[src/rtl/letc_core_dmcache.sv]
// Direct-mapped, write-through, no-write-allocate cache between a stage LIMP port and the AXI FSM LIMP port.
// Optional hit/miss performance counters are enabled with `define LETC_CORE_DMCACHE_PERF_EN.
module letc_core_dmcache #(
    parameter int NUM_LINES  = 16,
    parameter int LINE_WORDS = 4
) (
    input  logic        i_clk,
    input  logic        i_rst_n,
    input  logic        i_flush_cache,

    input  logic        stage_limp_valid,
    output logic        stage_limp_ready,
    input  logic        stage_limp_wen_nren,
    input  logic [1:0]  stage_limp_size,
    input  logic [33:0] stage_limp_addr,
    output logic [31:0] stage_limp_rdata,
    input  logic [31:0] stage_limp_wdata,

    output logic        axi_fsm_limp_valid,
    input  logic        axi_fsm_limp_ready,
    output logic        axi_fsm_limp_wen_nren,
    output logic [1:0]  axi_fsm_limp_size,
    output logic [33:0] axi_fsm_limp_addr,
    input  logic [31:0] axi_fsm_limp_rdata,
    output logic [31:0] axi_fsm_limp_wdata
`ifdef LETC_CORE_DMCACHE_PERF_EN
    ,
    output logic [31:0] o_hit_count,
    output logic [31:0] o_miss_count
`endif
);

    localparam int IDX_W    = $clog2(NUM_LINES);
    localparam int LW_BITS  = $clog2(LINE_WORDS);
    localparam int WSEL_W   = (LW_BITS > 0) ? LW_BITS : 1;
    localparam int LINE_LSB = 2 + LW_BITS;
    localparam int TAG_LSB  = LINE_LSB + IDX_W;
    localparam int TAG_W    = 34 - TAG_LSB;

    localparam logic [1:0] SIZE_BYTE     = 2'd0;
    localparam logic [1:0] SIZE_HALFWORD = 2'd1;
    localparam logic [1:0] SIZE_WORD     = 2'd2;

    typedef enum logic [1:0] {
        ST_IDLE,
        ST_REFILL,
        ST_WRITE
    } state_e;

    function automatic logic [31:0] merge_bytes(
        input logic [31:0] old_word,
        input logic [31:0] wdata,
        input logic [1:0]  size,
        input logic [1:0]  offset
    );
        logic [31:0] merged;
        merged = old_word;
        case (size)
            SIZE_BYTE:     merged[{offset, 3'b000} +: 8]     = wdata[7:0];
            SIZE_HALFWORD: merged[{offset[1], 4'b0000} +: 16] = wdata[15:0];
            default:       merged = wdata;
        endcase
        return merged;
    endfunction

    state_e              state_q, state_d;
    logic [WSEL_W-1:0]   cnt_q, cnt_d;
    logic [NUM_LINES-1:0] valid_q, valid_d;
    logic                flush_pending_q, flush_pending_d;
    logic                axi_valid_q, axi_valid_d;
    logic                axi_wen_q, axi_wen_d;
    logic [1:0]          axi_size_q, axi_size_d;
    logic [33:0]         axi_addr_q, axi_addr_d;
    logic [31:0]         axi_wdata_q, axi_wdata_d;
    logic [TAG_W-1:0]    tag_q  [NUM_LINES];
    logic [TAG_W-1:0]    tag_d  [NUM_LINES];
    logic [31:0]         data_q [NUM_LINES][LINE_WORDS];
    logic [31:0]         data_d [NUM_LINES][LINE_WORDS];
`ifdef LETC_CORE_DMCACHE_PERF_EN
    logic [31:0]         hit_count_q, hit_count_d;
    logic [31:0]         miss_count_q, miss_count_d;
`endif

    logic [IDX_W-1:0]  req_idx;
    logic [TAG_W-1:0]  req_tag;
    logic [WSEL_W-1:0] req_word;
    logic [33:0]       line_base;
    logic              hit;
    logic              flush_req;

    assign req_idx   = stage_limp_addr[LINE_LSB +: IDX_W];
    assign req_tag   = stage_limp_addr[33 -: TAG_W];
    assign line_base = stage_limp_addr & ~34'(LINE_WORDS * 4 - 1);
    assign hit       = valid_q[req_idx] && (tag_q[req_idx] == req_tag);
    assign flush_req = i_flush_cache || flush_pending_q;

    generate
        if (LW_BITS > 0) begin : g_word_sel
            assign req_word = stage_limp_addr[2 +: WSEL_W];
        end else begin : g_word_sel_single
            assign req_word = '0;
        end
    endgenerate

    always_comb begin
        state_d          = state_q;
        cnt_d            = cnt_q;
        valid_d          = valid_q;
        flush_pending_d  = flush_pending_q;
        axi_valid_d      = axi_valid_q;
        axi_wen_d        = axi_wen_q;
        axi_size_d       = axi_size_q;
        axi_addr_d       = axi_addr_q;
        axi_wdata_d      = axi_wdata_q;
        tag_d            = tag_q;
        data_d           = data_q;
        stage_limp_ready = 1'b0;
        stage_limp_rdata = '0;
`ifdef LETC_CORE_DMCACHE_PERF_EN
        hit_count_d      = hit_count_q;
        miss_count_d     = miss_count_q;
`endif

        case (state_q)
            ST_IDLE: begin
                if (stage_limp_valid && !stage_limp_wen_nren && hit) begin
                    stage_limp_ready = 1'b1;
                    stage_limp_rdata = data_q[req_idx][req_word];
                    // A flush cannot clear the line being returned this cycle; defer it.
                    if (flush_req) flush_pending_d = 1'b1;
`ifdef LETC_CORE_DMCACHE_PERF_EN
                    hit_count_d = hit_count_q + 32'd1;
`endif
                end else begin
                    if (flush_req) begin
                        valid_d         = '0;
                        flush_pending_d = 1'b0;
                    end
                    if (stage_limp_valid && !stage_limp_wen_nren) begin
                        state_d     = ST_REFILL;
                        cnt_d       = '0;
                        axi_valid_d = 1'b1;
                        axi_wen_d   = 1'b0;
                        axi_size_d  = SIZE_WORD;
                        axi_addr_d  = line_base;
                        axi_wdata_d = '0;
`ifdef LETC_CORE_DMCACHE_PERF_EN
                        miss_count_d = miss_count_q + 32'd1;
`endif
                    end else if (stage_limp_valid) begin
                        state_d     = ST_WRITE;
                        axi_valid_d = 1'b1;
                        axi_wen_d   = 1'b1;
                        axi_size_d  = stage_limp_size;
                        axi_addr_d  = stage_limp_addr;
                        axi_wdata_d = stage_limp_wdata;
                    end
                end
            end

            ST_REFILL: begin
                if (i_flush_cache) flush_pending_d = 1'b1;
                if (axi_fsm_limp_ready) begin
                    data_d[req_idx][cnt_q] = axi_fsm_limp_rdata;
                    if (cnt_q == WSEL_W'(LINE_WORDS - 1)) begin
                        tag_d[req_idx]   = req_tag;
                        valid_d[req_idx] = 1'b1;
                        state_d          = ST_IDLE;
                        cnt_d            = '0;
                        axi_valid_d      = 1'b0;
                        if (flush_req) begin
                            valid_d         = '0;
                            flush_pending_d = 1'b0;
                        end
                    end else begin
                        cnt_d      = cnt_q + 1'b1;
                        axi_addr_d = line_base + (34'(cnt_q + 1'b1) << 2);
                    end
                end
            end

            ST_WRITE: begin
                if (i_flush_cache) flush_pending_d = 1'b1;
                if (axi_fsm_limp_ready) begin
                    stage_limp_ready = 1'b1;
                    if (hit) begin
                        data_d[req_idx][req_word] = merge_bytes(data_q[req_idx][req_word],
                            stage_limp_wdata, stage_limp_size, stage_limp_addr[1:0]);
                    end
                    state_d     = ST_IDLE;
                    axi_valid_d = 1'b0;
                    axi_wen_d   = 1'b0;
                    if (flush_req) begin
                        valid_d         = '0;
                        flush_pending_d = 1'b0;
                    end
                end
            end

            default: begin
                state_d     = ST_IDLE;
                axi_valid_d = 1'b0;
            end
        endcase
    end

    always_ff @(posedge i_clk or negedge i_rst_n) begin
        if (!i_rst_n) begin
            state_q         <= ST_IDLE;
            cnt_q           <= '0;
            valid_q         <= '0;
            flush_pending_q <= 1'b0;
            axi_valid_q     <= 1'b0;
            axi_wen_q       <= 1'b0;
            axi_size_q      <= '0;
            axi_addr_q      <= '0;
            axi_wdata_q     <= '0;
`ifdef LETC_CORE_DMCACHE_PERF_EN
            hit_count_q     <= '0;
            miss_count_q    <= '0;
`endif
        end else begin
            state_q         <= state_d;
            cnt_q           <= cnt_d;
            valid_q         <= valid_d;
            flush_pending_q <= flush_pending_d;
            axi_valid_q     <= axi_valid_d;
            axi_wen_q       <= axi_wen_d;
            axi_size_q      <= axi_size_d;
            axi_addr_q      <= axi_addr_d;
            axi_wdata_q     <= axi_wdata_d;
`ifdef LETC_CORE_DMCACHE_PERF_EN
            hit_count_q     <= hit_count_d;
            miss_count_q    <= miss_count_d;
`endif
        end
    end

    // Tag and data storage is qualified by valid_q, so it needs no reset.
    always_ff @(posedge i_clk) begin
        tag_q  <= tag_d;
        data_q <= data_d;
    end

    assign axi_fsm_limp_valid    = axi_valid_q;
    assign axi_fsm_limp_wen_nren = axi_wen_q;
    assign axi_fsm_limp_size     = axi_size_q;
    assign axi_fsm_limp_addr     = axi_addr_q;
    assign axi_fsm_limp_wdata    = axi_wdata_q;

`ifdef LETC_CORE_DMCACHE_PERF_EN
    assign o_hit_count  = hit_count_q;
    assign o_miss_count = miss_count_q;
`else
`endif

endmodule

[config.mk]
export PLATFORM = asap7
export DESIGN_NAME = letc_core_dmcache
export DESIGN_NICKNAME = d
export VERILOG_FILES = /design/src/rtl/letc_core_dmcache.sv
export SDC_FILE = /design/constraint.sdc
export NUM_CORES = 2
export LEC_CHECK = 0
export BUFFER_PORTS_ARGS = -buffer_cell BUFx2_ASAP7_75t_R
export CAP_MARGIN = 20
export CORE_MARGIN = 1
export CORE_UTILIZATION = 35
export CORNER = BC
export CTS_BUF_LIST = BUFx16f_ASAP7_75t_R
export CTS_CLUSTER_DIAMETER = 25
export DETAILED_ROUTE_END_ITERATION = 8
export SETUP_SLACK_MARGIN = 15.0
export SLEW_MARGIN = 20
export SYNTH_ARGS = -nofsm -noshare
export SYNTH_HDL_FRONTEND = slang
export SYNTH_SLANG_ARGS = --single-unit
[constraint.sdc]
# times in ps, capacitances in fF
create_clock -name i_clk -period 325 [get_ports i_clk]
set_clock_uncertainty 15 [all_clocks]
set_input_delay 0 -clock i_clk [delete_from_list [all_inputs] [get_ports i_clk]]
set_output_delay 0 -clock i_clk [all_outputs]
set_load 10 [all_outputs]
[Word-level counts from Yosys, hierarchy flattened]
Index checks and enable logic that the tools add are counted.
Storage, ports and cells
  memories kept: 0
  memory bits (read-only): 0
  bits in latches: 0
  input bits: 106
  word-level logic and storage cells: 239
  flip-flop bits (word level): 2555
  memory bits (writable): 0
  output and inout port bits: 103
Operators by class
  bitwise operators: 5
  muxes and demuxes: 89
  $mul: 0
  add/sub/neg operators: 5
  order comparisons: 8
  divide/modulo/power cells: 0
  equal/unequal tests: 14
  shift operators: 4
  reduce and logical (&&, ||, !) cells: 25
Operators by type and width (number)
  2048-bit two-way mux: 3
  2048-bit bitwise mux: 2
  2048-bit one-hot mux with 2 select lines: 1
  128-bit demux with 4-bit select: 2
  128-bit binary-select mux with 4-bit select: 1
  128-bit two-way mux: 4
  416-bit bitwise mux: 1
  32-bit two-way mux: 11
  34-bit two-way mux: 5
  32-bit demux with 2-bit select: 2
  26-bit binary-select mux with 4-bit select: 1
  26-bit demux with 4-bit select: 1
  16-bit two-way mux: 6
  26-bit two-way mux: 3
  34-bit one-hot mux with 2 select lines: 1
  32-bit binary-select mux with 2-bit select: 1
  32-bit bitwise mux: 2
  32-bit one-hot mux with 2 select lines: 1
  16-bit one-hot mux with 3 select lines: 1
  34-bit by 5-bit adder with 34-bit output: 1
  16-bit by 7-bit variable shift with 32-bit output (first input constant): 1
  8-bit by 7-bit variable shift with 32-bit output (first input constant): 1
  16-bit by 7-bit indexed part select with 32-bit output: 1
  8-bit by 7-bit indexed part select with 32-bit output: 1
  36 further kinds: 96

[Longest topological paths before layout]
  depth after elaboration: 16
  depth in mapped cells: 18
  depth with buffers taken out: 10

[Worst setup path after synthesis]
Ideal clock, no wire load.
  path type: in2reg
  from: input stage_limp_addr[5]
  to: register data_q[1184] (netlist name)
  library setup time: 15.0 ps
  stages: 17
  path buffers: 7
  required time: 295.0 ps
  path slack: -25.8 ps
  arrival time: 320.8 ps
  cell sequence: BUFx6f BUFx6f BUFx3 NAND2x1 OA211x2 AO21x1 AOI22x1 AND5x1 AND4x1 AND5x1 AO32x1 BUFx6f BUFx6f BUFx4f BUFx3 AO21x1 OA21x2
On the way
  word-level cells in the longest chain between the ends: 16
  elaborated cells between the ends (all ways): 35
  those cells by class: 2 x order compare; 2 x eq/ne; 27 x mux; 1 x bitwise; 3 x reduce/logical
Ends and longest elaborated chain
  start, declared: line 15  | input logic [33:0] stage_limp_addr,
  4-bit NOT with 5-bit output (implied by the code): line 94, 164, 187
  128-bit binary-select mux with 4-bit select: line 187  | data_d[req_idx][req_word] = merge_bytes(data_q[req_idx][req_word],
  128-bit two-way mux (implied by the code) (2 in series): line 187
  32-bit binary-select mux with 2-bit select: line 187
  32-bit two-way mux (implied by the code) (2 in series): line 187
  32-bit bitwise mux, on equally long branches: line 60, 59
  32-bit one-hot mux with 2 select lines: line 58  | case (size)
  32-bit two-way mux: line 186  | if (hit) begin
  32-bit two-way mux: line 184  | if (axi_fsm_limp_ready) begin
  32-bit two-way mux: line 124  | case (state_q)
  2048-bit bitwise mux: line 187
  2048-bit two-way mux: line 186
  2048-bit two-way mux: line 184
  2048-bit one-hot mux with 2 select lines: line 124
  end signal, assigned: line 242  | data_q <= data_d;
  end, declared: line 77  | logic [31:0] data_q [NUM_LINES][LINE_WORDS];
Parallel ways exist; a longest one is shown, timed or not. The select of a mux whose other input is x is not followed.
A chain may end at the register's enable or synchronous reset.

[Final worst setup path]
  from: register tag_q[255] (netlist name)
  to: output stage_limp_rdata[22]
On the way
  word-level cells in the longest chain between the ends: 8
Ends and longest elaborated chain
  start, declared: line 75  | logic [TAG_W-1:0] tag_q [NUM_LINES];
  start signal, assigned: line 241  | tag_q <= tag_d;
  26-bit binary-select mux with 4-bit select: line 94  | assign hit = valid_q[req_idx] && (tag_q[req_idx] == req_tag);
  26-bit two-way mux (implied by the code) (2 in series): line 94
  26-bit == test: line 94
  1-bit logical AND: line 94
  1-bit logical AND: line 126  | if (stage_limp_valid && !stage_limp_wen_nren && hit) begin
  32-bit two-way mux: line 126
  32-bit two-way mux: line 124
  end, declared: line 16  | output logic [31:0] stage_limp_rdata,
No other way between the ends. The select of a mux whose other input is x is not followed.

==> results.json <==
{
  "synthAdderAreaFrac_pct": 0,
  "pwr-share-seq_pct": 40.4,
  "avgSynthCellArea_um2": 0.117,
  "row_count": 292,
  "ys_ff_latch": 2555,
  "viasPerCell": 9.65,
  "h-tree-depth": 4,
  "timing_hold_violations_final": 0,
  "fin_ws_ps": -152,
  "slew_headroom_pct": 34.0,
  "die-width_um": 81.0,
  "crit_path_top_delay_cell": "DFFHQNx1",
  "ant_nets": 0,
  "grt_first_pass_wirelength_mm": 123,
  "synthCells": 18600,
  "synthXorXnorAreaFrac_pct": 0.191,
  "drive_above_1_share_pct": 39.1,
  "swShare_pct": 33.8,
  "wire_per_inst_um": 4.32,
  "max_freq_ghz": 2.10,
  "clk_pin_slew_ps": 15,
  "dpl.hpwl_mm": 61.7,
  "crit_buf_inv": 7,
  "outcome": "complete, but fails checks",
  "setup_violations": 2172,
  "netSwitchingPower_mw": 14.5,
  "routed_wl_mm": 93.1,
  "ys.warnings.count": 1,
  "p_clk_share_pct": 22.3,
  "p_comb_share_pct": 37.3,
  "cts_tree": "done",
  "async_flop_share_pct": 3.56,
  "critPathMaxFanout": 6,
  "initialDrtViolationCount": 7269,
  "grt_pass1_vias": 168000,
  "vias": 208000,
  "cp_cell_sequence": "AND2x2 > AO21x1 > OAI22x1 > BUFx3 > BUFx3 > NOR3x1 > OR5x1 > AO22x1 > OR4x1 > BUFx3 > NOR2x1 > AND3x4 > BUFx12f > BUFx12f > BUFx2 > AND2x2 > BUFx6f",
  "die_height_um": 81.0,
  "powerDensity_nw_per_um2": 17200,
  "routabilityCongestion": 0.668,
  "worstSkewPairLatency_ps": 109,
  "worstSetupPathType": "reg2out",
  "hold_path.class": "in2reg",
  "fin_nets": 20500,
  "dr.pass1.iters": 8,
  "ir_drop_v": 0.00710,
  "cp.arrival_ps": 462,
  "overflow": 0,
  "initial_utilization_pct": 35.1,
  "max_cap_violations": 0,
  "synth_compound_area_share_pct": 40.0,
  "report.final.slew_viol_count": 0,
  "power.leakage_nw": 1940,
  "postPlaceCellArea_um2": 2320,
  "yosys.area_share.simple_pct": 12.3,
  "drc": 0,
  "synth_ff_type": "DFFHQNx1",
  "rsz0062_at_grt": "true",
  "period_needed_ps": 477,
  "seq_area_frac_synth_pct": 34.5,
  "stdcell_area_um2": 2500,
  "timing.hold.ws_ps": 17.8,
  "antenna-diode-count": 0,
  "cp-start-kind": "flop",
  "intPower_mw": 28.5,
  "crit_family": "simple AND/OR/NAND/NOR gates",
  "regArea_um2": 753,
  "synth.cell_area_um2": 2190,
  "post-route-util_pct": 40.2,
  "violations": "setup timing",
  "cts_buffers": 149,
  "fillerInstances": 30100,
  "ys_types": 46,
  "fin_crit_sh_pct": 147,
  "multi_input_area_um2": 1150,
  "grt_max_degree": 99,
  "port_buffers": 208,
  "clockRootBuffer": "BUFx16f",
  "worst_pin_slew_ps": 211,
  "crit_path_frequent_cell": "BUFx3",
  "num_io_pins": 209,
  "grt_use_total_pct": 15.9,
  "area_delta_synth_final_pct": 14.4,
  "fp.dieArea_um2": 6560,
  "crit_path_end_kind": "output pin",
  "slowest_delay_ps": 39,
  "synth_comb_area_leader": "compound AO/OA/AOI/OAI gates",
  "cts_buffer_depth": 4,
  "cts.sinks": 2555,
  "coreArea_um2": 6220,
  "cp.required_ps": 310,
  "place_ws_ps": -178
}
-- worst min-delay path, cell delays in order --
cell    delay (ps)
BUFx2           11
BUFx2           12
BUFx2           13
BUFx2           12
BUFx2           12
BUFx2           13
BUFx2           22
AO32x1          23
OA21x2          16
-- stage by stage --
| step | TNS (ps) | std cells | total power, mW |
|---|---|---|---|
| after global routing | -221053 | 21600 | 43.6 |
| final | -204344 | 21600 | 43.0 |
| after floorplan | -33311 | 18700 | 29.5 |
| after global placement | -331269 | 20100 | 32.5 |
| after CTS | -185680 | 21500 | 42.2 |
| after detailed placement | -331239 | 20100 | 32.5 |
-- layout make-up --
type                       instances  share of cell area, %
clock buffer                     162                   2.08
clock inverter                   107                  0.348
inverter                        2286                   4.01
multi-input combinational      11400                   45.9
sequential                      2555                   30.1
tap                             1025                   1.20
tie                               91                  0.159
timing repair buffer            3958                   16.2
-- cells by family (layout without fill, tap and decap cells) --
| group | count (synthesis) | after routing |
|---|---|---|
| xor+xnor | 26 | 26 |
| compound gates | 8404 | 8404 |
| other cells | 1 | 91 |
| buf+inv | 4688 | 6513 |
| flops | 2555 | 2555 |
| simple gates | 2968 | 2968 |
-- cells in the mapped netlist (27+ instances only) --
master          n  area share (%)
OA211x2      1167             6.2
AND3x1        355             1.4
NOR2x1        472             1.9
BUFx3         448             1.8
INVx1        2283             4.6
DFFASRHQNx1    91             1.6
AND4x1         60            0.28
AO32x1       2098              11
OA21x2       2250              11
DFFHQNx1     2464              33
OAI22x1        41            0.27
OA33x2         27            0.18
AOI21x1        61            0.33
NAND2x1      1211             4.8
OR3x1         406             1.6
BUFx6f         33            0.22
OR4x1         119            0.56
AO21x1       2678              11
NAND2x2        58            0.39
OAI21x1        30            0.16
AND2x2        220            0.88
BUFx2        1902             6.3
-- sequential cells by signal (all words and copies together), names as in the netlist --
signal                 count
axi_fsm_limp_addr         34
axi_fsm_limp_size          2
axi_fsm_limp_valid         1
axi_fsm_limp_wdata        32
axi_fsm_limp_wen_nren      1
cnt_q                      2
data_q                  2048
flush_pending_q            1
state_q                    2
tag_q                    416
valid_q                   16
-- power groups by stage --
stage	Clock [mW]	Sequential (mW)	Combinational (mW)
after CTS	9.49	17.4	15.4
after global placement	0	17.8	14.7
after floorplan	0	17.7	11.9
after detailed placement	0	17.8	14.7
after global routing	9.83	17.5	16.3
final	9.60	17.4	16.0
-- cell usage in the layout, fill, tap and decap left out, drive strengths merged, types with 6 or more instances in the layout --
cell	netlist	layout
AO21	2681	2681
AO221	10	10
AOI21	61	61
AO32	2098	2098
BUF	2402	4120
AND2	221	221
NAND3	11	11
NOR2	472	472
OAI21	30	30
DFFASRHQN	91	91
OR3	406	406
OAI22	41	41
OA211	1167	1167
TIEHI	1	91
AO222	15	15
OR5	6	6
OA21	2250	2250
AOI22	7	7
OA22	9	9
AND5	24	24
DFFHQN	2464	2464
AND3	355	355
OR4	119	119
XNOR2	25	25
AND4	60	60
OA33	27	27
INV	2286	2388
OR2	20	20
NAND2	1269	1269
-- timing repair --
action	CTS	global route
resized for setup	341	253
setup buffers	54	57
hold buffers	998	0
pin swaps	44	280
setup endpoints to repair	2171	2173
cloned	61	58
endpoints found under the hold margin	2646	0
-- metal layers --
layer | routed length, µm | vias up | part of all wire [%] | GRT usage (%)
M1 | - | 70100 | - | -
M2 | 27100 | 113000 | 29 | 33.1
M3 | 40800 | 22600 | 44 | 29.7
M4 | 18000 | 2861 | 19 | 8.44
M5 | 6540 | 189 | 7.0 | 6.69
M6 | 337 | 53 | 0.36 | 0.378
M7 | 352 | - | 0.38 | 0.511
-- final timing paths --
kind / start / endpoint / slack (ps) / cells after the start
max in group asynchronous: i_rst_n / axi_fsm_limp_addr[22] / 153 / 16
worst min register to register: axi_fsm_limp_addr[9] / axi_fsm_limp_addr[9] / 25 / 1
worst max-delay path: tag_q[255] / stage_limp_rdata[22] / -152 / 17
worst min-delay path: axi_fsm_limp_rdata[28] / data_q[604] / 18 / 9
min in group asynchronous: i_rst_n / axi_fsm_limp_wdata[29] / 44 / 15
worst max register to register: tag_q[13] / data_q[1395] / -116 / 17
No activity file was read; power rests on OpenSTA's default activity.
